This run uses the ASAP7 PDK with modified .lib files. The gates' delay, capacitance and power values were changed, so the results differ from those of the original ASAP7. The other PDK files (.lef, .gds, wire RC) are unchanged.

===== src/rtl/ysyx_22040895_ifu_fsm.sv =====
`default_nettype none
// ============================================================================
// Module   : ysyx_22040895_ifu_fsm
// Purpose  : Instruction fetch unit. Owns the fetch PC and issues one request
//            at a time to instruction memory (valid/ready request channel,
//            valid-only response channel). Presents one fetched instruction
//            at a time to decode over a valid/ready handshake. Handles
//            redirects from execute and squashes wrong-path fetches.
// Ports    : clk, rst (sync, active-high)
//            redirect_valid_i / redirect_pc_i        - redirect from execute
//            imem_req_valid_o / imem_req_addr_o /
//            imem_req_ready_i                        - fetch request channel
//            imem_resp_valid_i / imem_resp_inst_i /
//            imem_resp_err_i                         - fetch response channel
//            inst_o_ifu / pc_o_ifu / valid_o_ifu /
//            ready_i_ifu / fetch_err_o_ifu           - decode interface
//            perf_fetch_cnt_o / perf_stall_cnt_o     - only with the macro
// Options  : YSYX_22040895_IFU_PERF_EN adds the two performance counters.
// Revision : 1.0 - initial release
// ============================================================================
module ysyx_22040895_ifu_fsm #(
    parameter logic [63:0] RESET_PC = 64'h8000_0000,
    parameter logic [31:0] NOP_INST = 32'h0000_0013
) (
    input  logic        clk,
    input  logic        rst,
    input  logic        redirect_valid_i,
    input  logic [63:0] redirect_pc_i,
    output logic        imem_req_valid_o,
    output logic [63:0] imem_req_addr_o,
    input  logic        imem_req_ready_i,
    input  logic        imem_resp_valid_i,
    input  logic [31:0] imem_resp_inst_i,
    input  logic        imem_resp_err_i,
    output logic [31:0] inst_o_ifu,
    output logic [63:0] pc_o_ifu,
    output logic        valid_o_ifu,
    input  logic        ready_i_ifu,
    output logic        fetch_err_o_ifu
`ifdef YSYX_22040895_IFU_PERF_EN
    ,
    output logic [63:0] perf_fetch_cnt_o,
    output logic [63:0] perf_stall_cnt_o
`endif
);

    typedef enum logic [1:0] {
        S_IDLE = 2'd0,
        S_REQ  = 2'd1,
        S_WAIT = 2'd2,
        S_HOLD = 2'd3
    } state_t;

    state_t      state_r;
    state_t      state_nxt;
    logic [63:0] pc_r;
    logic [63:0] pc_nxt;
    logic        kill_r;
    logic        kill_nxt;
    logic        capture_en;
    logic [31:0] inst_r;
    logic [63:0] pcout_r;
    logic        err_r;
    logic [63:0] redirect_tgt;

    // Redirect targets are word aligned; the low two bits are dropped.
    assign redirect_tgt = redirect_pc_i & ~64'h3;

    // ------------------------------------------------------------------
    // Next-state / next-PC logic
    // ------------------------------------------------------------------
    always_comb begin
        state_nxt  = state_r;
        pc_nxt     = pc_r;
        kill_nxt   = kill_r;
        capture_en = 1'b0;

        case (state_r)
            S_IDLE: begin
                state_nxt = S_REQ;
                if (redirect_valid_i) begin
                    pc_nxt = redirect_tgt;
                end
            end

            S_REQ: begin
                if (redirect_valid_i) begin
                    pc_nxt = redirect_tgt;
                end
                if (imem_req_ready_i) begin
                    state_nxt = S_WAIT;
                    // The old address was accepted this cycle; its
                    // response belongs to the wrong path.
                    if (redirect_valid_i) begin
                        kill_nxt = 1'b1;
                    end
                end
            end

            S_WAIT: begin
                if (redirect_valid_i) begin
                    pc_nxt   = redirect_tgt;
                    kill_nxt = 1'b1;
                end
                if (imem_resp_valid_i) begin
                    if (kill_r || redirect_valid_i) begin
                        kill_nxt  = 1'b0;
                        state_nxt = S_REQ;
                    end else begin
                        capture_en = 1'b1;
                        state_nxt  = S_HOLD;
                    end
                end
            end

            S_HOLD: begin
                // A redirect wins over a coincident decode handshake.
                if (redirect_valid_i) begin
                    pc_nxt    = redirect_tgt;
                    state_nxt = S_REQ;
                end else if (ready_i_ifu) begin
                    pc_nxt    = pc_r + 64'd4;
                    state_nxt = S_REQ;
                end
            end

            default: begin
                state_nxt = S_IDLE;
            end
        endcase
    end

    // ------------------------------------------------------------------
    // State register
    // ------------------------------------------------------------------
    always_ff @(posedge clk) begin
        if (rst) begin
            state_r <= S_IDLE;
            pc_r    <= RESET_PC;
            kill_r  <= 1'b0;
        end else begin
            state_r <= state_nxt;
            pc_r    <= pc_nxt;
            kill_r  <= kill_nxt;
        end
    end

    // ------------------------------------------------------------------
    // Presented-instruction registers
    // ------------------------------------------------------------------
    always_ff @(posedge clk) begin
        if (rst) begin
            inst_r  <= 32'd0;
            pcout_r <= 64'd0;
            err_r   <= 1'b0;
        end else if (capture_en) begin
            inst_r  <= imem_resp_err_i ? NOP_INST : imem_resp_inst_i;
            pcout_r <= pc_r;
            err_r   <= imem_resp_err_i;
        end
    end

    assign imem_req_valid_o = (state_r == S_REQ);
    assign imem_req_addr_o  = pc_r;
    assign valid_o_ifu      = (state_r == S_HOLD);
    assign inst_o_ifu       = inst_r;
    assign pc_o_ifu         = pcout_r;
    assign fetch_err_o_ifu  = err_r;

`ifdef YSYX_22040895_IFU_PERF_EN
    // ------------------------------------------------------------------
    // Performance counters (free-running, wrap at 2^64)
    // ------------------------------------------------------------------
    logic [63:0] perf_fetch_r;
    logic [63:0] perf_stall_r;

    always_ff @(posedge clk) begin
        if (rst) begin
            perf_fetch_r <= 64'd0;
            perf_stall_r <= 64'd0;
        end else begin
            if ((state_r == S_HOLD) && ready_i_ifu && !redirect_valid_i) begin
                perf_fetch_r <= perf_fetch_r + 64'd1;
            end
            if ((state_r == S_REQ) || (state_r == S_WAIT)) begin
                perf_stall_r <= perf_stall_r + 64'd1;
            end
        end
    end

    assign perf_fetch_cnt_o = perf_fetch_r;
    assign perf_stall_cnt_o = perf_stall_r;
`endif

endmodule
`default_nettype wire


===== config.mk =====
export PLATFORM = asap7
export DESIGN_NAME = ysyx_22040895_ifu_fsm
export DESIGN_NICKNAME = d
export VERILOG_FILES = /design/src/rtl/ysyx_22040895_ifu_fsm.sv
export SDC_FILE = /design/constraint.sdc
export NUM_CORES = 1
export LEC_CHECK = 0
export BUFFER_PORTS_ARGS = -buffer_cell BUFx2_ASAP7_75t_R
export CAP_MARGIN = 10
export CORE_AREA = 1 1 22.7 12.1
export CORNER = TC
export CTS_CLUSTER_DIAMETER = 15
export CTS_CLUSTER_SIZE = 25
export DETAILED_ROUTE_END_ITERATION = 7
export DIE_AREA = 0 0 23.7 13.1
export PLACE_DENSITY = 0.89
export SLEW_MARGIN = 20
export SYNTH_ARGS = -nofsm -noshare
export SYNTH_HDL_FRONTEND = slang
export SYNTH_SLANG_ARGS = --single-unit
export TC_NLDM_LIB_FILES = /design/modified/asap7sc7p5t_AO_RVT_TT_nldm_211120.lib /design/modified/asap7sc7p5t_INVBUF_RVT_TT_nldm_220122.lib /design/modified/asap7sc7p5t_OA_RVT_TT_nldm_211120.lib /design/modified/asap7sc7p5t_SIMPLE_RVT_TT_nldm_211120.lib /design/modified/asap7sc7p5t_SEQ_RVT_TT_nldm_220123.lib

===== constraint.sdc =====
# times in ps, capacitances in fF
create_clock -name clk -period 597 [get_ports clk]
set_input_delay 89.55 -clock clk [delete_from_list [all_inputs] [get_ports clk]]
set_output_delay 89.55 -clock clk [all_outputs]
set_load 0.5 [all_outputs]

===== asap7_excerpts/config.mk =====
# Some lines of asap7/config.mk
# The design's config.mk overrides what is set with ?=.
export DONT_USE_CELLS          = *x1p*_ASAP7* *xp*_ASAP7*
export DONT_USE_CELLS          += SDF* ICG*
export PLACE_DENSITY ?= 0.60
export MIN_ROUTING_LAYER       ?= M2
export MIN_CLK_ROUTING_LAYER   ?= M4
export MAX_ROUTING_LAYER       ?= M7

===== asap7_excerpts/tech.lef =====
# Some lines of asap7/lef/asap7_tech_1x_201209.lef
LAYER M2
  TYPE ROUTING ;
  DIRECTION HORIZONTAL ;
  WIDTH 0.018 ;
  PITCH 0.045 0.036 ;
END M2
LAYER M3
  TYPE ROUTING ;
  DIRECTION VERTICAL ;
  PITCH 0.036 ;
  WIDTH 0.018 ;
END M3
LAYER M4
  TYPE ROUTING ;
  DIRECTION HORIZONTAL ;
  PITCH 0.048 ;
  WIDTH 0.024 ;
END M4
LAYER M5
  TYPE ROUTING ;
  DIRECTION VERTICAL ;
  PITCH 0.048 ;
  WIDTH 0.024 ;
END M5
LAYER M6
  TYPE ROUTING ;
  DIRECTION HORIZONTAL ;
  PITCH 0.064 ;
  WIDTH 0.032 ;
END M6
LAYER M7
  TYPE ROUTING ;
  DIRECTION VERTICAL ;
  PITCH 0.064 ;
  WIDTH 0.032 ;
  TYPE ROUTING ;
  DIRECTION VERTICAL ;
END M7
# Some lines of asap7/lef/asap7sc7p5t_28_R_1x_220121a.lef
SITE asap7sc7p5t
  CLASS CORE ;
  SIZE 0.054 BY 0.270 ;
END asap7sc7p5t

===== asap7_excerpts/setRC.tcl =====
# Some lines of asap7/setRC.tcl
# Resistance in kohm and capacitance in fF, per um of wire. Final timing uses extracted values instead.
set_layer_rc -layer M2 -resistance 4.62311E-02 -capacitance 1.84542E-01
set_layer_rc -layer M3 -resistance 3.63251E-02 -capacitance 1.53955E-01
set_layer_rc -layer M4 -resistance 2.03083E-02 -capacitance 1.89434E-01
set_layer_rc -layer M5 -resistance 1.93005E-02 -capacitance 1.71593E-01
set_layer_rc -layer M6 -resistance 1.18619E-02 -capacitance 1.76146E-01
set_layer_rc -layer M7 -resistance 1.25311E-02 -capacitance 1.47030E-01
set_wire_rc -signal -resistance 3.23151E-02 -capacitance 1.73323E-01
set_wire_rc -clock -resistance 5.13971E-02 -capacitance 1.44549E-01

===== asap7_excerpts/modified/cells.lib =====
/* Modified .lib (not the original ASAP7 values) */
/* An excerpt, not the whole library; the values are the modified ones that the flow read. Cells:
   for some kinds of gate, the type with the most total area after synthesis (run 1). It also covers
   part of the worst setup path after layout (run 1). Delay tables are given for some arcs of that
   path, cut to the rows and columns near its slews and loads. Where several tables fit an arc's
   edges, the slowest sets its delay; tables that set no delay on this path are left out. Further
   tables are examples, with their first few index points only. Units and nominal conditions, the
   same in each file, are given once. Everything else is left out. */
/* /design/modified/asap7sc7p5t_AO_RVT_TT_nldm_211120.lib (modified) */
library (asap7sc7p5t_AO_RVT_TT_nldm_211120) {
  delay_model : table_lookup;
  capacitive_load_unit (1,ff);
  leakage_power_unit : "1pW";
  time_unit : "1ps";
  voltage_unit : "1V";
  nom_voltage : 0.7;
  lu_table_template (delay_template_7x7_x1) {
    variable_1 : input_net_transition;
    variable_2 : total_output_net_capacitance;
  }
  cell (AO21x1_ASAP7_75t_R) {
    area : 0.08748;
    leakage_power () {
      value : 98.2797;
    }
    pin (Y) {
      direction : output;
      function : "(A1 * A2) + (B)";
    }
    pin (A1) {
      direction : input;
      capacitance : 0.617188;
    }
    pin (A2) {
      direction : input;
      capacitance : 0.632722;
    }
    pin (B) {
      direction : input;
      capacitance : 0.633518;
    }
  }
  cell (AOI221x1_ASAP7_75t_R) {
    area : 0.20412;
    pin (Y) {
      direction : output;
      function : "(!A1 * !B1 * !C) + (!A1 * !B2 * !C) + (!A2 * !B1 * !C) + (!A2 * !B2 * !C)";
      timing () {
        related_pin : "A2";
        timing_sense : negative_unate;
        timing_type : combinational;
        when : "(A1 * B1 * !B2 * !C)";
        cell_rise (delay_template_7x7_x1) {
          index_1 ("20, 40");
          index_2 ("0.72, 1.44");
          values ( \
            "27.067, 33.365", \
            "32.0807, 39.0839" \
          );
        }
      }
    }
    pin (A1) {
      direction : input;
      capacitance : 0.979327;
    }
    pin (A2) {
      direction : input;
      capacitance : 0.927363;
    }
    pin (B1) {
      direction : input;
      capacitance : 0.978976;
    }
    pin (B2) {
      direction : input;
      capacitance : 0.933627;
    }
    pin (C) {
      direction : input;
      capacitance : 0.964872;
    }
  }
}
/* /design/modified/asap7sc7p5t_INVBUF_RVT_TT_nldm_220122.lib (modified) */
library (asap7sc7p5t_INVBUF_RVT_TT_nldm_211120) {
  lu_table_template (delay_template_7x7_x1) {
    variable_1 : input_net_transition;
    variable_2 : total_output_net_capacitance;
  }
  power_lut_template (power_template_7x7_x1) {
    variable_1 : input_transition_time;
    variable_2 : total_output_net_capacitance;
  }
  cell (BUFx2_ASAP7_75t_R) {
    area : 0.0729;
    leakage_power () {
      value : 227.831;
    }
    pin (Y) {
      direction : output;
      function : "A";
    }
    pin (A) {
      direction : input;
      capacitance : 0.59305;
    }
  }
  cell (BUFx3_ASAP7_75t_R) {
    area : 0.08748;
    pin (Y) {
      direction : output;
      function : "A";
      timing () {
        related_pin : "A";
        timing_sense : positive_unate;
        timing_type : combinational;
        cell_fall (delay_template_7x7_x1) {
          index_1 ("20, 40, 80");
          index_2 ("2.88, 5.76, 11.52");
          values ( \
            "25.6906, 29.6512, 36.5447", \
            "32.3911, 36.483, 43.5822", \
            "41.6661, 45.9967, 53.3388" \
          );
        }
      }
    }
    pin (A) {
      direction : input;
      capacitance : 0.698845;
    }
  }
  cell (INVx1_ASAP7_75t_R) {
    area : 0.04374;
    leakage_power () {
      value : 67.018;
    }
    pin (Y) {
      direction : output;
      function : "!A";
      timing () {
        related_pin : "A";
        timing_sense : negative_unate;
        timing_type : combinational;
        cell_rise (delay_template_7x7_x1) {
          index_1 ("5, 10");
          index_2 ("0.72, 1.44");
          values ( \
            "10.2917, 14.6635", \
            "12.962, 17.3077" \
          );
        }
      }
      internal_power () {
        related_pin : "A";
        rise_power (power_template_7x7_x1) {
          index_1 ("5, 10, 20");
          index_2 ("0.72, 1.44, 2.88");
          values ( \
            "0.14346, 0.147213, 0.149749", \
            "0.13716, 0.140701, 0.141785", \
            "0.134951, 0.137189, 0.141639" \
          );
        }
      }
    }
    pin (A) {
      direction : input;
      capacitance : 0.77491;
    }
  }
}
/* /design/modified/asap7sc7p5t_OA_RVT_TT_nldm_211120.lib (modified) */
library (asap7sc7p5t_OA_RVT_TT_nldm_211120) {
  lu_table_template (delay_template_7x7_x1) {
    variable_1 : input_net_transition;
    variable_2 : total_output_net_capacitance;
  }
  power_lut_template (power_template_7x7_x1) {
    variable_1 : input_transition_time;
    variable_2 : total_output_net_capacitance;
  }
  cell (OA211x2_ASAP7_75t_R) {
    area : 0.11664;
    leakage_power () {
      value : 142.601;
    }
    pin (Y) {
      direction : output;
      function : "(A1 * B * C) + (A2 * B * C)";
      timing () {
        related_pin : "A1";
        timing_sense : positive_unate;
        timing_type : combinational;
        cell_rise (delay_template_7x7_x1) {
          index_1 ("5, 10");
          index_2 ("1.44, 2.88, 5.76");
          values ( \
            "27.3517, 31.7045, 38.9721", \
            "28.8166, 33.175, 40.4339" \
          );
        }
      }
      internal_power () {
        related_pin : "C";
        when : "(!A1 * A2 * B)";
        rise_power (power_template_7x7_x1) {
          index_1 ("5, 10, 20");
          index_2 ("1.44, 2.88");
          values ( \
            "0.162381, 0.167715", \
            "0.160681, 0.166135", \
            "0.159469, 0.164505" \
          );
        }
      }
    }
    pin (A1) {
      direction : input;
      capacitance : 0.654043;
    }
    pin (A2) {
      direction : input;
      capacitance : 0.692657;
    }
    pin (B) {
      direction : input;
      capacitance : 0.527708;
    }
    pin (C) {
      direction : input;
      capacitance : 0.541968;
    }
  }
}
/* /design/modified/asap7sc7p5t_SIMPLE_RVT_TT_nldm_211120.lib (modified) */
library (asap7sc7p5t_SIMPLE_RVT_TT_nldm_211120) {
  lu_table_template (delay_template_7x7_x1) {
    variable_1 : input_net_transition;
    variable_2 : total_output_net_capacitance;
  }
  cell (AND3x1_ASAP7_75t_R) {
    area : 0.08748;
    leakage_power () {
      value : 173.307;
    }
    pin (Y) {
      direction : output;
      function : "(A * B * C)";
      timing () {
        related_pin : "A";
        timing_sense : positive_unate;
        timing_type : combinational;
        cell_rise (delay_template_7x7_x1) {
          index_1 ("5, 10, 20");
          index_2 ("0.72, 1.44, 2.88");
          values ( \
            "28.2551, 33.1344, 41.4789", \
            "29.9267, 34.867, 43.1157", \
            "33.624, 38.4223, 46.7522" \
          );
        }
      }
    }
    pin (A) {
      direction : input;
      capacitance : 0.678218;
    }
    pin (B) {
      direction : input;
      capacitance : 0.635967;
    }
    pin (C) {
      direction : input;
      capacitance : 0.635133;
    }
  }
  cell (NAND2x1_ASAP7_75t_R) {
    area : 0.08748;
    leakage_power () {
      value : 132.291;
    }
    pin (Y) {
      direction : output;
      function : "(!A) + (!B)";
      timing () {
        related_pin : "A";
        timing_sense : negative_unate;
        timing_type : combinational;
        cell_rise (delay_template_7x7_x1) {
          index_1 ("5, 10, 20");
          index_2 ("0.72, 1.44");
          values ( \
            "15.877, 20.4122", \
            "18.5015, 23.1856", \
            "24.0986, 28.6944" \
          );
        }
      }
    }
    pin (A) {
      direction : input;
      capacitance : 1.34665;
    }
    pin (B) {
      direction : input;
      capacitance : 1.34685;
    }
  }
  cell (NOR2x1_ASAP7_75t_R) {
    area : 0.08748;
    leakage_power () {
      value : 96.0135;
    }
    pin (Y) {
      direction : output;
      function : "(!A * !B)";
      timing () {
        related_pin : "A";
        timing_sense : negative_unate;
        timing_type : combinational;
        cell_rise (delay_template_7x7_x1) {
          index_1 ("5, 10, 20");
          index_2 ("0.72, 1.44, 2.88");
          values ( \
            "9.68598, 12.614, 18.3823", \
            "11.2552, 14.2064, 20.0046", \
            "13.7466, 17.0305, 22.8599" \
          );
        }
      }
    }
    pin (A) {
      direction : input;
      capacitance : 1.28174;
    }
    pin (B) {
      direction : input;
      capacitance : 1.30199;
    }
  }
  cell (OR4x1_ASAP7_75t_R) {
    area : 0.10206;
    leakage_power () {
      value : 79.0559;
    }
    pin (Y) {
      direction : output;
      function : "(A) + (B) + (C) + (D)";
    }
    pin (A) {
      direction : input;
      capacitance : 0.822721;
    }
    pin (B) {
      direction : input;
      capacitance : 0.76156;
    }
    pin (C) {
      direction : input;
      capacitance : 0.755932;
    }
    pin (D) {
      direction : input;
      capacitance : 0.78278;
    }
  }
  cell (OR5x1_ASAP7_75t_R) {
    area : 0.11664;
    pin (Y) {
      direction : output;
      function : "(A) + (B) + (C) + (D) + (E)";
      timing () {
        related_pin : "C";
        timing_sense : positive_unate;
        timing_type : combinational;
        cell_fall (delay_template_7x7_x1) {
          index_1 ("20, 40");
          index_2 ("1.44, 2.88, 5.76");
          values ( \
            "58.3036, 66.6732, 80.3099", \
            "62.771, 71.1144, 84.7588" \
          );
        }
      }
    }
    pin (A) {
      direction : input;
      capacitance : 0.712992;
    }
    pin (B) {
      direction : input;
      capacitance : 0.64814;
    }
    pin (C) {
      direction : input;
      capacitance : 0.645848;
    }
    pin (D) {
      direction : input;
      capacitance : 0.646718;
    }
    pin (E) {
      direction : input;
      capacitance : 0.698203;
    }
  }
  cell (TIELOx1_ASAP7_75t_R) {
    area : 0.04374;
    leakage_power () {
      value : 2.59928;
    }
    pin (L) {
      direction : output;
      function : "0";
    }
  }
  cell (XNOR2x2_ASAP7_75t_R) {
    area : 0.16038;
    leakage_power () {
      value : 196.326;
    }
    pin (Y) {
      direction : output;
      function : "(A * B) + (!A * !B)";
      timing () {
        related_pin : "A";
        timing_sense : positive_unate;
        timing_type : combinational;
        when : "B";
        cell_rise (delay_template_7x7_x1) {
          index_1 ("5, 10");
          index_2 ("1.44, 2.88");
          values ( \
            "22.1207, 25.8538", \
            "23.287, 27.0197" \
          );
        }
      }
    }
    pin (A) {
      direction : input;
      capacitance : 1.27418;
    }
    pin (B) {
      direction : input;
      capacitance : 1.23186;
    }
  }
}
/* /design/modified/asap7sc7p5t_SEQ_RVT_TT_nldm_220123.lib (modified) */
library (asap7sc7p5t_SEQ_RVT_TT_nldm_220123) {
  lu_table_template (delay_template_7x7) {
    variable_1 : input_net_transition;
    variable_2 : total_output_net_capacitance;
  }
  power_lut_template (passive_power_template_7x1) {
    variable_1 : input_transition_time;
  }
  cell (DFFHQNx1_ASAP7_75t_R) {
    area : 0.2916;
    leakage_power () {
      value : 310.145;
    }
    pin (QN) {
      direction : output;
      function : "IQN";
      timing () {
        related_pin : "CLK";
        timing_sense : non_unate;
        timing_type : rising_edge;
        cell_fall (delay_template_7x7) {
          index_1 ("5, 10, 20, 40");
          index_2 ("1.44, 2.88, 5.76");
          values ( \
            "93.6638, 109.048, 132.037", \
            "96.878, 112.264, 135.253", \
            "102.933, 118.315, 141.311", \
            "113.347, 128.727, 151.726" \
          );
        }
      }
    }
    pin (CLK) {
      direction : input;
      capacitance : 0.564936;
      internal_power () {
        when : "(!D * !QN)";
        fall_power (passive_power_template_7x1) {
          index_1 ("5, 10");
          values ( \
            "0.52793, 0.524773" \
          );
        }
      }
    }
    pin (D) {
      direction : input;
      capacitance : 0.664998;
    }
    ff (IQN,IQNN) {
      clocked_on : "CLK";
      next_state : "!D";
    }
  }
}

# results with the modified .lib
Word-level counts from Yosys, hierarchy flattened
Cells that the tools add are included.
{"block": "word_totals", "inputBits": 103, "reg_bits": 164, "out_inout_bits": 163, "word_cells": 40}
{"block": "classes", "n_eq_ne": 7, "add_sub_neg": 1, "mux": 19, "n_reduce_logical": 7}
{"operator": "2-to-1 mux 64 bit", "count": 3}
{"operator": "case mux 64 bit (2 select lines)", "count": 1}
{"operator": "adder 64 x 3 -> 64 bit (second input constant)", "count": 1}
{"operator": "2-to-1 mux 32 bit", "count": 1}
{"operator": "2-to-1 mux 2 bit", "count": 5}
{"operator": "case mux 2 bit (4 select lines)", "count": 1}
{"operator": "2-to-1 mux 1 bit", "count": 7}
{"operator": "== test 2 bit (second input constant)", "count": 2}
{"operator": "inequality test 2 x 1 -> 1 bit (second input constant)", "count": 2}
{"operator": "AND reduction 2 bit", "count": 2}
{"operator": "inequality test 3 x 2 -> 1 bit (second input constant)", "count": 1}
{"operator": "AND reduction 3 bit", "count": 1}
{"operator": "OR reduction 3 bit", "count": 1}
{"operator": "== test 2 x 1 -> 1 bit (second input constant)", "count": 1}
{"operator": "zero test 2 bit", "count": 1}
{"operator": "inequality test 2 bit (second input constant)", "count": 1}
{"operator": "case mux 1 bit (2 select lines)", "count": 1}
{"operator": "nonzero test 2 bit", "count": 1}
{"operator": "logical OR 1 bit", "count": 1}

Logic depth before layout (Yosys ltp)
Gate-level depths: netlist (run 1).
{"block": "depth", "ltp_word": 4, "depth_mapped": 10, "depth_no_buf": 7}

Worst setup path before layout (run 1)
Ideal clock, no wire load.
{"block": "synth_timing", "path_kind": "register to register", "start": "reg pc_r[5], in the netlist imem_req_addr_o[5]", "end": "reg pc_r[35], in the netlist imem_req_addr_o[35]", "setup_time_ps": 37.7, "slack_ps": 73.1, "arrival_time_ps": 486.3, "period_less_slack_ps": 523.9, "path_stages_with_launch": 10, "t_required_ps": 559.3, "path_buffers": 3, "path_cell_list": "DFFHQNx1 -> OR5x1 -> BUFx3 -> OR3x1 -> BUFx2 -> BUFx2 -> OR4x1 -> AO21x1 -> NAND2x1 -> OA211x2"}
{"block": "synth_via", "elab_chain_cells": 4}
{"item": "from (decl)", "line_no": "56", "rtl": "logic [63:0] pc_r;"}
{"item": "from (signal assigned)", "line_no": "143", "rtl": "pc_r <= pc_nxt;"}
{"item": "adder 64 x 3 -> 64 bit", "line_no": "122", "rtl": "pc_nxt = pc_r + 64'd4;"}
{"item": "2-to-1 mux 64 bit", "line_no": "121", "rtl": "end else if (ready_i_ifu) begin"}
{"item": "2-to-1 mux 64 bit", "line_no": "118", "rtl": "if (redirect_valid_i) begin"}
{"item": "case mux 64 bit (2 select lines)", "line_no": "78", "rtl": "case (state_r)"}
No other way between the ends. The select of a mux whose other input is x is not followed.
A chain may end at the register's enable or synchronous reset.

Worst setup path in the final report (run 1)
{"block": "layout_timing", "start": "reg pc_r[6], in the netlist imem_req_addr_o[6]", "end": "reg pc_r[53], in the netlist imem_req_addr_o[53]"}
Same word-level chain as after synthesis.

Use of the excerpt's cells after synthesis (run 1)
{"cell_type": "DFFHQNx1", "count": 160, "area_um2": 46.656}
{"cell_type": "OA211x2", "count": 96, "area_um2": 11.197}
{"cell_type": "INVx1", "count": 177, "area_um2": 7.742}
{"cell_type": "BUFx2", "count": 97, "area_um2": 7.071}
{"cell_type": "NAND2x1", "count": 77, "area_um2": 6.736}
{"cell_type": "OR4x1", "count": 57, "area_um2": 5.817}
{"cell_type": "AND3x1", "count": 39, "area_um2": 3.412}
{"cell_type": "AO21x1", "count": 38, "area_um2": 3.324}
{"cell_type": "OR5x1", "count": 19, "area_um2": 2.216}
{"cell_type": "XNOR2x2", "count": 11, "area_um2": 1.764}
{"cell_type": "AOI221x1", "count": 7, "area_um2": 1.429}
{"cell_type": "NOR2x1", "count": 10, "area_um2": 0.875}
{"cell_type": "BUFx3", "count": 5, "area_um2": 0.437}
{"cell_type": "TIELOx1", "count": 1, "area_um2": 0.044}
{"cell_type": "types not in the excerpt (21)", "count": 256, "area_um2": 26.390}
{"cell_type": "all cells", "count": 1050, "area_um2": 125.111}

Cell delays on the worst setup path of the routed design (run 1)
With extracted wires. A load is pins plus wire; the timer also models wire resistance, so a delay can differ from the table's value at that load.
{"block": "layout_launch", "path_kind": "register to register", "launch_clock_arrival_ps": 86.7}
{"cell_type": "DFFHQNx1", "pins": "CLK->QN", "edges": "rise->fall", "wire_delay_in_ps": 0.0, "input_slew_ps": 14.9, "fanout": 3, "load_cap_fF": 2.97, "cell_delay_ps": 115.8, "out_arrival_ps": 202.5}
{"cell_type": "OR5x1", "pins": "E->Y", "edges": "fall->fall", "wire_delay_in_ps": 0.3, "input_slew_ps": 66.3, "fanout": 4, "load_cap_fF": 3.74, "cell_delay_ps": 80.6, "out_arrival_ps": 283.4}
{"cell_type": "BUFx3", "pins": "A->Y", "edges": "fall->fall", "wire_delay_in_ps": 0.6, "input_slew_ps": 45.0, "fanout": 7, "load_cap_fF": 6.48, "cell_delay_ps": 38.4, "out_arrival_ps": 322.4}
{"cell_type": "OR5x1", "pins": "C->Y", "edges": "fall->fall", "wire_delay_in_ps": 0.2, "input_slew_ps": 21.7, "fanout": 3, "load_cap_fF": 3.47, "cell_delay_ps": 69.5, "out_arrival_ps": 392.2}
{"cell_type": "OR5x1", "pins": "E->Y", "edges": "fall->fall", "wire_delay_in_ps": 0.6, "input_slew_ps": 42.3, "fanout": 4, "load_cap_fF": 5.83, "cell_delay_ps": 86.7, "out_arrival_ps": 479.5}
{"cell_type": "OR4x1", "pins": "C->Y", "edges": "fall->fall", "wire_delay_in_ps": 1.3, "input_slew_ps": 62.1, "fanout": 2, "load_cap_fF": 2.86, "cell_delay_ps": 65.3, "out_arrival_ps": 546.1}
{"cell_type": "AO21x1", "pins": "A2->Y", "edges": "fall->fall", "wire_delay_in_ps": 0.5, "input_slew_ps": 34.7, "fanout": 1, "load_cap_fF": 1.00, "cell_delay_ps": 42.0, "out_arrival_ps": 588.5}
{"cell_type": "AOI221x1", "pins": "A2->Y", "edges": "fall->rise", "wire_delay_in_ps": 0.1, "input_slew_ps": 22.2, "fanout": 1, "load_cap_fF": 0.71, "cell_delay_ps": 27.5, "out_arrival_ps": 616.1}
{"block": "layout_path_end", "arrival_time_ps": 616.1, "t_required_ps": 645.2, "slack_ps": 29.1}

# results with the modified .lib
==> results.md, run 1 <==
* First-pass GRT wire length at between 5000 and 6000 um
* DRC errors left at 0
* Share of layout cells above drive strength 1 at 0.465
* Min-Delay Path Class: input pin to flip-flop
* Syn-to-layout area delta at 21.0%
* Final Max Slew Viols at 0
* Hpwl dp at 2510 um
* F_max at ~1800 MHz
* Critical path class: flip-flop to flip-flop
* Resized Gates After CTS at 0
* Cell repeated most along the worst path: OR5x1
* Adder-Cell Fraction of Synth Area at 0
* Final period utilization at 0.951
* Clk_skew at around 7.4 ps
* Outcome: completed
* Post-layout min period at ~570 ps
* Number of routed nets with antenna violations at 0
* Fillers at about 1100
* Unrepaired setup endpoints after global routing: no
* Cell Chain, Critical Path: OR5x1, BUFx3, OR5x1, OR5x1, OR4x1, AO21x1, AOI221x1
* Final Routed Wirelength at roughly 3400 um
* Clock Pin Slew Worst Setup and Hold Paths at ~16 ps
* Wl on M2 at 1060 um
* Clk root buf: BUFx8
* Power Density at around 5300 nW/um^2
* Post-synthesis simple-gate area fraction at 0.243
* Total GRT Usage at 0.128
* Compound-Gate Fraction of Synth Area at 0.246
* Max rail drop VDD at slightly above 0.004 V
* Post-CTS Hold Fix Bufs at 0
* Syn avg cell area at between 0.1 and 0.15 um^2
* Die Width at approximately 24 um
* Final Wtd Congestion at ~0.64
* Min Hold Slack at 24.2 ps
* Cts bufs inserted at 17
* Final Cell Area at around 150 um^2
* Path depth of the worst reg2reg path at 7
* Wire length per cell at 2.42 um
* Row cnt at 40
* Worst slew margin at 0.0621
* Syn. warnings at 1
* Worst path top cell family by delay: simple AND/OR/NAND/NOR gates
* Layout Nets at 1394
* Leading area contributor after synthesis: DFFHQNx1
* Placed Instances at roughly 1400
* WHS Path Cells at 2
* Detailed Route Iter0 Violations at 307
* Most used DFF post-synth: DFFHQNx1
* Worst-margin pin slew at roughly 300 ps
* Crit. End Element: flip-flop
* Maximum clock path buffer count at 2
* Netlist area before placement at 125 um^2
* CP peak stage delay at about 120 ps
* Buf+Inv Stages, Crit Path at 1
* Die Y at between 10 and 15 um
* Slowest stage cell, crit path: DFFHQNx1
* Setup TNS at 0 ps
* Synth top area share at 0.373
* Largest net degree at the start of global routing at between 90 and 100
* CP Data Required Time at roughly 650 ps
* Critical path startpoint category: flip-flop
* Via Count at ~11000
* Distinct cells, synth at 35
* # diodes at 0
* Max FO, Critical Path at 7
* # Max-Cap Violations at 0
* Seq cells post-synth at 160
* H-tree depth at 4
* Number of port buffers at about 260
* CTS sink cnt at 160
* Final setup vio count at 0
* I/O pin cnt at 266
* Synth async-reset ratio at 0
* Gate Count Post-Synth at between 1000 and 1500
* Vias per inst at 7.93
* Core outline area at 234 um^2
* Router iterations before antenna repair at 6
* Pleak at 197 nW
* Initial Util at 0.535
* M4 routed WL at around 500 um
* Sequential area share after synthesis at 0.373
* Die Area at between 300 and 400 um^2
* Clock latency on the worst-skew pair at approximately 90 ps
* Post-Layout Cell Count at ~1400
* Setup repair bufs after CTS at 0
* Grt total ovfl at 0
* Vias in the first global route at ~10000
* CTS tree: built
* Worst path arrival time at between 600 and 700 ps
* Final Hold Viols at 0
* CP Depth at 7
* DP Area at between 100 and 150 um^2
* Xor-xnor portion of the synthesized cell area at 0.0141
* DR WL M3 at around 1600 um
* Largest family of logic cells by synthesized area: compound AO/OA/AOI/OAI gates
* Area contributors post-synth: DFFHQNx1 37%, OA211x2 9.0%, OA21x2 6.4%
## cells by family (layout without fill, tap and decap cells)
logic type / after synthesis / after routing
buf+inv: 281 / 532
flops: 160 / 160
compound gates: 271 / 271
simple gates: 326 / 326
other cells: 1 / 4
xor+xnor: 11 / 11
## synth_stat cells, types with 2 or more instances
library cell	n
AND4x1	5
AO22x1	2
OA22x2	6
OR2x2	21
AOI21x1	9
BUFx3	5
NOR2x1	10
AO32x1	3
AOI221x1	7
AO221x1	6
OR5x1	19
OAI22x1	2
XNOR2x2	11
OAI21x1	18
OA21x2	78
DFFHQNx1	160
BUFx2	97
AND2x2	36
OR4x1	57
OR3x1	55
INVx1	177
NAND3x1	2
OA211x2	96
AOI22x1	2
AOI211x1	2
NAND2x1	77
NOR3x1	4
AO21x1	38
AND3x1	39
## final cells by class
type	instances	area, um^2	area share
Tap cell	80	2.33	0.0154
Timing Repair Buffer	322	24.8	0.164
Clock inverter	9	0.700	0.00462
Sequential cell	160	46.7	0.308
Clock buffer	23	5.88	0.0388
Tie cell	4	0.175	0.00116
Inverter	178	7.87	0.0520
Multi-Input combinational cell	608	63.0	0.416
## routing by layer
metal | global-route usage | part of all wire
M7 | 0 | 0
M6 | 0 | 0
M5 | 0.0468 | 0.065
M4 | 0.0534 | 0.15
M3 | 0.261 | 0.47
M2 | 0.267 | 0.32
## path summary, 6_finish.rpt
| kind | from | to | slack [ps] |
|---|---|---|---|
| setup reg to reg | imem_req_addr_o[6]$_SDFFE_PP0P_ | imem_req_addr_o[53]$_SDFFE_PP0P_ | 29 |
| setup / recovery | imem_req_addr_o[6]$_SDFFE_PP0P_ | imem_req_addr_o[53]$_SDFFE_PP0P_ | 29 |
| hold reg to reg | pc_o_ifu[13]$_SDFFE_PP0P_ | pc_o_ifu[13]$_SDFFE_PP0P_ | 123 |
| hold / removal | redirect_pc_i[10] | imem_req_addr_o[10]$_SDFFE_PP0P_ | 24 |
## state kept, by name (all words and copies together), names as in the netlist
| signal | cells |
|---|---|
| inst_o_ifu | 32 |
| state_r | 2 |
| imem_req_addr_o | 62 |
| kill_r | 1 |
| pc_o_ifu | 62 |
| fetch_err_o_ifu | 1 |
## per-stage QoR
step	power [mW]	worst slack (ps)	util
floorplan	0.413	73.1	-
global placement	0.452	52.9	0.619
detailed placement	0.453	48.8	0.619
CTS	0.805	38.6	0.647
global route	0.823	23.3	0.647
finish	0.804	29.1	0.647
## cell usage in the layout, fill, tap and decap left out, types with 3 or more instances in the layout
cell / netlist / final
BUFx3: 5 / 57
OR3x1: 55 / 55
INVx2: 1 / 3
OA22x2: 6 / 6
AO32x1: 3 / 3
AND4x1: 5 / 5
INVx3: 0 / 4
OAI21x1: 18 / 18
DFFHQNx1: 160 / 160
NOR2x1: 10 / 10
TIELOx1: 1 / 4
AOI221x1: 7 / 7
AND3x1: 39 / 39
AO21x1: 38 / 38
BUFx6f: 1 / 5
INVx1: 177 / 175
NOR3x1: 4 / 4
OA211x2: 96 / 96
AND2x2: 36 / 36
XNOR2x2: 11 / 11
OR4x1: 57 / 57
BUFx4f: 0 / 3
OR2x2: 21 / 21
BUFx2: 97 / 262
INVx4: 0 / 4
OR5x1: 19 / 19
AOI21x1: 9 / 9
BUFx16f: 0 / 16
OA21x2: 78 / 78
NAND2x1: 77 / 77
AO221x1: 6 / 6
## power by group
| group | switching (mW) | internal (mW) | leakage, nW | total, mW |
|---|---|---|---|---|
| clock network | 0.158 | 0.200 | 16.1 | 0.358 |
| registers | 0.0117 | 0.308 | 48.0 | 0.320 |
| logic | 0.0684 | 0.0574 | 133 | 0.126 |
| total | 0.238 | 0.566 | 197 | 0.804 |
No activity file was read; power rests on OpenSTA's default activity.
==> inputs of run 2 (changes only) <==
- CELL_PAD_IN_SITES_DETAIL_PLACEMENT: not set -> 1
- CELL_PAD_IN_SITES_GLOBAL_PLACEMENT: not set -> 1
- CORE_AREA: 1 1 22.7 12.1 -> 1 1 25.9 13.7
- DIE_AREA: 0 0 23.7 13.1 -> 0 0 26.9 14.7
- GPL_TIMING_DRIVEN: not set -> 0
# results with the modified .lib
==> run 2 against run 1 <==
Effect of this change:
- first-iteration DRC count shrank 30%
- sequential power is essentially flat
- critical endpoint unchanged
- maximum frequency shrank 1.1%
- worst setup slack got worse by 6.1 ps
- global-route usage decreased by 0.26 points
- register-to-register slack worse by 6 ps
- routed wire length is 25% higher
- largest power group unchanged
- power grew 0.39%
- clock skew up 1.8 ps
- final area grew 1.1%
- final cell count grew 3.5%
- critical path type unchanged
- clock power barely moved
==> results.md, run 2 (same netlist as run 1, synthesis figures left out) <==
* Outcome: completed
* RR Startpoint: imem_req_addr_o[5]$_SDFFE_PP0P_
* Final Hold Viols at 0 (unchanged)
* H-tree depth at 4 (unchanged)
* Final period utilization at 0.961 (+0.0102)
* Cell Chain, Critical Path: OR5x1, BUFx3, OR5x1, OR5x1, OR4x1, AO21x1, AOI221x1
* Critical path class: flip-flop to flip-flop
* Via Count at 11500 (+4.6%)
* Tot Pwr at 0.807 mW (+0.39%)
* Path depth of the worst reg2reg path at 7 (unchanged)
* DRC errors left at 0 (unchanged)
* First-pass GRT wire length at 6100 um (+21%)
* Syn-to-layout area delta at 22.4%
* Final Routed Wirelength at 4180 um (+25%)
* Sw Ratio at 0.306 (+0.00994)
* Setup repair bufs after CTS at 0 (unchanged)
* Die Area at 395 um^2 (+27%)
* Critical path startpoint category: flip-flop
* Min Hold Slack at 24.2 ps (+0.00420 ps)
* Power Density at 5270 nW/um^2 (-0.75%)
* Post-layout min period at 574 ps (+6.11 ps)
* Hold Path Sink: imem_req_addr_o[27]$_SDFFE_PP0P_
* Share of layout cells above drive strength 1 at 0.479 (+0.0133)
* Setup TNS at 0 ps (unchanged)
* CP Data Required Time at 649 ps (+4 ps)
* Cts bufs inserted at 17 (unchanged)
* DP Area at 147 um^2 (+1.3%)
* Vias in the first global route at 10800 (+8.2%)
* Vias per inst at 8.02 (+1.0%)
* Initial Util at 0.406 (-0.129)
* Clock Pin Slew Worst Setup and Hold Paths at 17 ps (about the same)
* Placed Instances at 1402 (+3.7%)
* FF-to-FF End: imem_req_addr_o[53]$_SDFFE_PP0P_
* Final setup vio count at 0 (unchanged)
* Pleak at 197 nW (-0.18%)
* WHS Path Cells at 2 (unchanged)
* Slowest stage cell, crit path: DFFHQNx1
* Clock latency on the worst-skew pair at 92 ps (+3 ps)
* Row cnt at 46 (+15%)
* Max FO, Critical Path at 10 (+3)
* Clock group share of total power at 0.445 (about the same)
* Internal power at 0.560 mW (-1.0%)
* Clk root buf: BUFx8
* Cell repeated most along the worst path: OR5x1
* Final Wtd Congestion at 0.626 (-2.9%)
* Router iterations before antenna repair at 4 (-2)
* # Max-Cap Violations at 0 (unchanged)
* Unrepaired setup endpoints after global routing: no
* Number of port buffers at 257 (-0.77%)
* Worst-margin pin slew at 143 ps (-157 ps)
* Post-Layout Cell Count at 1433 (+3.5%)
* Commonest non-fill, non-tap cells in the layout: 356 x BUFx2, 177 x INVx1, 160 x DFFHQNx1, 96 x OA211x2, 78 x OA21x2
* CTS tree: built
* Worst slew margin at 0.554 (+0.492)
* Total GRT Usage at 0.126 (-0.00259)
* Core outline area at 309 um^2 (+32%)
* CP peak stage delay at 140 ps (+24 ps)
* F_max at 1740 MHz (-1.1%)
* Min-Delay Path Class: input pin to flip-flop
* Final Cell Area at 153 um^2 (+1.1%)
* Worst path arrival time at 626 ps (+10 ps)
* Clk_skew at 9.13 ps (+1.75 ps)
* Crit. End Element: flip-flop
* Maximum clock path buffer count at 2 (unchanged)
* Combinational Power Share at 0.157 (about the same)
* Layout Nets at 1432 (+2.7%)
* Final Max Slew Viols at 0 (unchanged)
* # diodes at 0 (unchanged)
* Wire length per cell at 2.92 um (+21%)
* Most common cell after layout, fill and taps aside: BUFx2
* I/O pin cnt at 266 (unchanged)
* Die Width at 26.9 um (+14%)
* DR WL M3 at 2050 um (+30%)
* Max rail drop VDD at 0.00290 V (-28%)
* Worst min-delay path startpoint: redirect_pc_i[27]
* CTS sink cnt at 160 (unchanged)
* Wl on M2 at 1380 um (+31%)
* Die Y at 14.7 um (+12%)
* Hpwl dp at 3230 um (+29%)
* Grt total ovfl at 0 (unchanged)
* Largest net degree at the start of global routing at 17 (-82%)
* Flop pwr share at 0.398 (about the same)
* Detailed Route Iter0 Violations at 216 (-30%)
* Net Sw Power at 0.247 mW (+3.8%)
* M4 routed WL at 455 um (-9.0%)
* Number of routed nets with antenna violations at 0 (unchanged)
* Post-CTS Hold Fix Bufs at 0 (unchanged)
* Resized Gates After CTS at 0 (unchanged)
* Worst R2R Setup Slack at 23 ps (-6 ps)
## run 2: changes by cell type in the layout (fill, tap and decap cells not counted), sizes merged
cell and change:
BUF +36, INV +1
## run 2: final cells by class
type	instances	area, um^2
well taps	92	2.68
inverters	178	7.80
clock buffers	21	5.69
clock inverters	10	0.758
tie cells	4	0.175
repair buffers	257	18.7
multi-input cells	608	63.0
fillers	2178	155
flip-flops and latches	160	46.7
plain buffers	103	7.65
## run 2: routing by layer
| metal | GRT usage | up-vias |
|---|---|---|
| M7 | 0 | - |
| M2 | 0.256 | 6106 |
| M3 | 0.268 | 954 |
| M1 | - | 4133 |
| M5 | 0.0487 | 2 |
| M4 | 0.0367 | 293 |
| M6 | 0 | 0 |
## run 2: stage by stage
stage               utilization  setup slack, ps
floorplan                     -             73.1
global placement          0.475             36.8
detailed placement        0.475             34.5
CTS                       0.496             32.7
global route              0.496             17.4
finish                    0.496             23.0
## run 2: worst max path at each step
stage	from	cells after the start	end	slack [ps]
finish	imem_req_addr_o[5]$_SDFFE_PP0P_	7	imem_req_addr_o[53]$_SDFFE_PP0P_	23
CTS	imem_req_addr_o[5]$_SDFFE_PP0P_	7	imem_req_addr_o[53]$_SDFFE_PP0P_	33
global placement	imem_req_addr_o[5]$_SDFFE_PP0P_	9	imem_req_addr_o[35]$_SDFFE_PP0P_	37
global route	imem_req_addr_o[3]$_SDFFE_PP0P_	7	imem_req_addr_o[53]$_SDFFE_PP0P_	17
detailed placement	imem_req_addr_o[16]$_SDFFE_PP0P_	7	imem_req_addr_o[63]$_SDFFE_PP0P_	34
floorplan	imem_req_addr_o[5]$_SDFFE_PP0P_	9	imem_req_addr_o[35]$_SDFFE_PP0P_	73
## run 2: power groups by stage
stage / logic, mW / clock network [mW] / registers [mW]
6_report: 0.127 / 0.359 / 0.321
5_1_grt: 0.131 / 0.368 / 0.322
4_1_cts: 0.126 / 0.359 / 0.322
3_5_place_dp: 0.125 / 0 / 0.330
3_3_place_gp: 0.124 / 0 / 0.330
2_1_floorplan: 0.0844 / 0 / 0.328
## run 2: critical path, delay by kind of cell (launching register included)
| family | cells | cell delay, ps |
|---|---|---|
| flip-flops | 1 | 140 |
| AO/OA/AOI/OAI | 2 | 69 |
| AND/OR/NAND/NOR | 4 | 288 |
| buffers and inverters | 1 | 33 |
==> inputs of run 3 (changes only) <==
- ABC_AREA: not set -> 1
- CORE_AREA: 1 1 25.9 13.7 -> 1 1 27.5 14.5
- DIE_AREA: 0 0 26.9 14.7 -> 0 0 28.5 15.5
- PLACE_DENSITY: 0.89 -> 0.91
- TNS_END_PERCENT: not set -> 5
- clock period: 597 -> 575 ps (I/O delays scaled with it)
# results with the modified .lib
==> run 3 against run 2 <==
Effect of this change:
- synthesized area up 20%
- die area up 12%
- core utilization up 1.5 points
- maximum frequency up 9.0%
- sequential cell count unchanged
- global-route usage down 0.39 points
- non-clock buffer count down 11
- sequential power up 13%
- worst setup slack better by 25 ps
- clock skew down 0.75 ps
- hold slack worse by 13 ps
- routed wire length up 8.7%
- critical endpoint is now imem_req_addr_o[41]$_SDFFE_PP0P_
- largest cell class unchanged
==> results.md, run 3 <==
* Outcome: completed
* Placement Setup Slack at 78.2 ps (+43.8 ps)
* Power Density at 5430 nW/um^2 (+3.0%)
* Largest family of logic cells by synthesized area: simple AND/OR/NAND/NOR gates
* Sequential area share after synthesis at 0.312 (-0.0614)
* Initial Util at 0.428 (+0.0223)
* Final Max Slew Viols at 0 (unchanged)
* Final core occ at 0.511 (+0.0150)
* Final Cell Area at 179 um^2 (+17%)
* Router iterations before antenna repair at 4 (unchanged)
* F_max at 1900 MHz (+9.0%)
* H-tree depth at 4 (unchanged)
* Die Width at 28.5 um (+5.9%)
* Placed Instances at 1634 (+17%)
* Compound-Gate Fraction of Synth Area at 0.272 (+0.0262)
* FF-to-FF End: imem_req_addr_o[41]$_SDFFE_PP0P_
* Crit path to: imem_req_addr_o[41]$_SDFFE_PP0P_
* Final WS setup at 48.3 ps (+25.3 ps)
* Synth async-reset ratio at 0 (unchanged)
* Final Hold Viols at 0 (unchanged)
* Clock latency on the worst-skew pair at 91 ps (-2 ps)
* Resized Gates After CTS at 0 (unchanged)
* Hpwl dp at 3620 um (+12%)
* Setup TNS at 0 ps (unchanged)
* Post-layout min period at 527 ps (-47.3 ps)
* Min-Delay Path Class: input pin to flip-flop
* DP Area at 172 um^2 (+17%)
* Die Y at 15.5 um (+5.4%)
* Final setup vio count at 0 (unchanged)
* Area contributors post-synth: DFFHQNx1 31%, OA21x2 14%, NOR2x1 5.7%
* DRC errors left at 0 (unchanged)
* Core outline area at 350 um^2 (+13%)
* Worst-margin pin slew at 178 ps (+35.6 ps)
* Vias in the first global route at 12100 (+12%)
* Via Count at 12500 (+9.2%)
* Row cnt at 49 (+6.5%)
* Critical path class: flip-flop to flip-flop
* Most used DFF post-synth: DFFHQNx1
* Cts bufs inserted at 17 (unchanged)
* Post-Layout Cell Count at 1665 (+16%)
* Clk_skew at 8.38 ps (-0.751 ps)
* Post-synthesis simple-gate area fraction at 0.299 (+0.0555)
* Worst R2R Setup Slack at 48 ps (+25 ps)
* # Max-Cap Violations at 0 (unchanged)
* Unrepaired setup endpoints after global routing: no
* Distinct cells, synth at 38 (+8.6%)
* Setup repair bufs after CTS at 0 (unchanged)
* Final period utilization at 0.916 (-0.0454)
* Maximum clock path buffer count at 2 (unchanged)
* CP Data Required Time at 628 ps (-21 ps)
* RR Startpoint: imem_req_addr_o[8]$_SDFFE_PP0P_
* Xor-xnor portion of the synthesized cell area at 0.00643 (-0.00768)
* Total GRT Usage at 0.122 (-0.00392)
* Number of port buffers at 257 (unchanged)
* Syn-to-layout area delta at 19.5%
* Final Wtd Congestion at 0.633 (+1.1%)
* CTS tree: built
* Die Area at 442 um^2 (+12%)
* Most common cell in the netlist: OA21x2
* Post-CTS Hold Fix Bufs at 0 (unchanged)
* Commonest cells post-synth: 203 x OA21x2, 181 x INVx1, 160 x DFFHQNx1
* Adder-Cell Fraction of Synth Area at 0 (unchanged)
* Max rail drop VDD at 0.00314 V (+8.4%)
* Number of routed nets with antenna violations at 0 (unchanged)
* Worst slew margin at 0.443 (-0.111)
* Netlist area before placement at 150 um^2 (+20%)
* Max FO, Critical Path at 6 (-4)
* # diodes at 0 (unchanged)
* Critical path startpoint: imem_req_addr_o[8]$_SDFFE_PP0P_
* Wire length per cell at 2.73 um (-6.5%)
* Clock Pin Slew Worst Setup and Hold Paths at 16 ps (about the same)
* Seq cells post-synth at 160 (unchanged)
* I/O pin cnt at 266 (unchanged)
* Tot Pwr at 0.972 mW (+20%)
* Detailed Route Iter0 Violations at 166 (-23%)
* Largest net degree at the start of global routing at 17 (unchanged)
* Share of layout cells above drive strength 1 at 0.513 (+0.0342)
* Syn. warnings at 1 (unchanged)
* Leading area contributor after synthesis: DFFHQNx1
* Commonest non-fill, non-tap cells in the layout: 324 x BUFx2, 203 x OA21x2, 181 x INVx1, 160 x DFFHQNx1, 97 x NOR2x1
* Most common cell after layout, fill and taps aside: BUFx2
* Min Hold Slack at 10.8 ps (-13.4 ps)
* Worst path arrival time at 579 ps (-46 ps)
* Gate Count Post-Synth at 1251 (+19%)
* Synth top area share at 0.312 (-0.0614)
* Grt total ovfl at 0 (unchanged)
* Vias per inst at 7.53 (-6.0%)
* CTS sink cnt at 160 (unchanged)
* Clk root buf: BUFx8
* Path depth of the worst reg2reg path at 8 (+1)
* Layout Nets at 1633 (+14%)
* Final Routed Wirelength at 4550 um (+8.7%)
* First-pass GRT wire length at 6740 um (+10%)
* Syn avg cell area at 0.120 um^2 (+0.46%)
* Critical path startpoint category: flip-flop
* Crit. End Element: flip-flop
* Pleak at 222 nW (+13%)
-- run 3: cells by family after synthesis --
logic type             Yosys count
AO/OA/AOI/OAI                  376
AND/OR/NAND/NOR                424
XOR/XNOR                         6
buffers and inverters          284
other                            1
flip-flops                     160
-- run 3: final cells by class --
type                    count  area (um^2)
plain buffers              92         7.98
clock buffers              19         5.54
repair buffers            257         18.7
flip-flops and latches    160         46.7
inverters                 192         8.65
tie cells                   4        0.175
well taps                 123         3.59
clock inverters            12         1.22
multi-input cells         806         86.4
fillers                  2525          171
-- run 3: per-layer routing --
layer  global-route usage  routed length (um)  vias to the layer above
M1                      -                   -                     4588
M2                  0.256                1640                     6849
M3                  0.256                2220                      842
M4                 0.0380                 443                      260
M5                 0.0397                 237                        4
M6                      0                   3                        0
M7                      0                   0                        -
-- run 3: worst min-delay path by stage --
| stage | cells past startpoint | slack, ps | startpoint | endpoint |
|---|---|---|---|---|
| 6_report | 2 | 11 | imem_resp_inst_i[0] | inst_o_ifu[0]$_SDFFE_PP0P_ |
| 5_1_grt | 2 | 8 | imem_resp_inst_i[0] | inst_o_ifu[0]$_SDFFE_PP0P_ |
| 4_1_cts | 2 | 9 | imem_resp_inst_i[0] | inst_o_ifu[0]$_SDFFE_PP0P_ |
| 3_5_place_dp | 2 | 109 | imem_resp_inst_i[0] | inst_o_ifu[0]$_SDFFE_PP0P_ |
| 3_3_place_gp | 2 | 108 | imem_resp_inst_i[0] | inst_o_ifu[0]$_SDFFE_PP0P_ |
| 2_1_floorplan | 1 | 90 | imem_resp_inst_i[0] | inst_o_ifu[0]$_SDFFE_PP0P_ |
-- run 3: report_power, final --
part	leakage [nW]	total (mW)	internal, mW	switching [mW]
clock	16.1	0.382	0.204	0.178
combinational	157	0.227	0.0971	0.130
sequential	48.1	0.364	0.337	0.0262
-- run 3: worst max-delay path, stage by stage (launching register included) --
cell	delay [ps]
DFFHQNx1	166
NOR2x2	45
NAND2x2	45
NOR2x1	42
INVx1	67
NOR3x1	45
XOR2x2	43
OAI21x1	13
AOI21x1	22
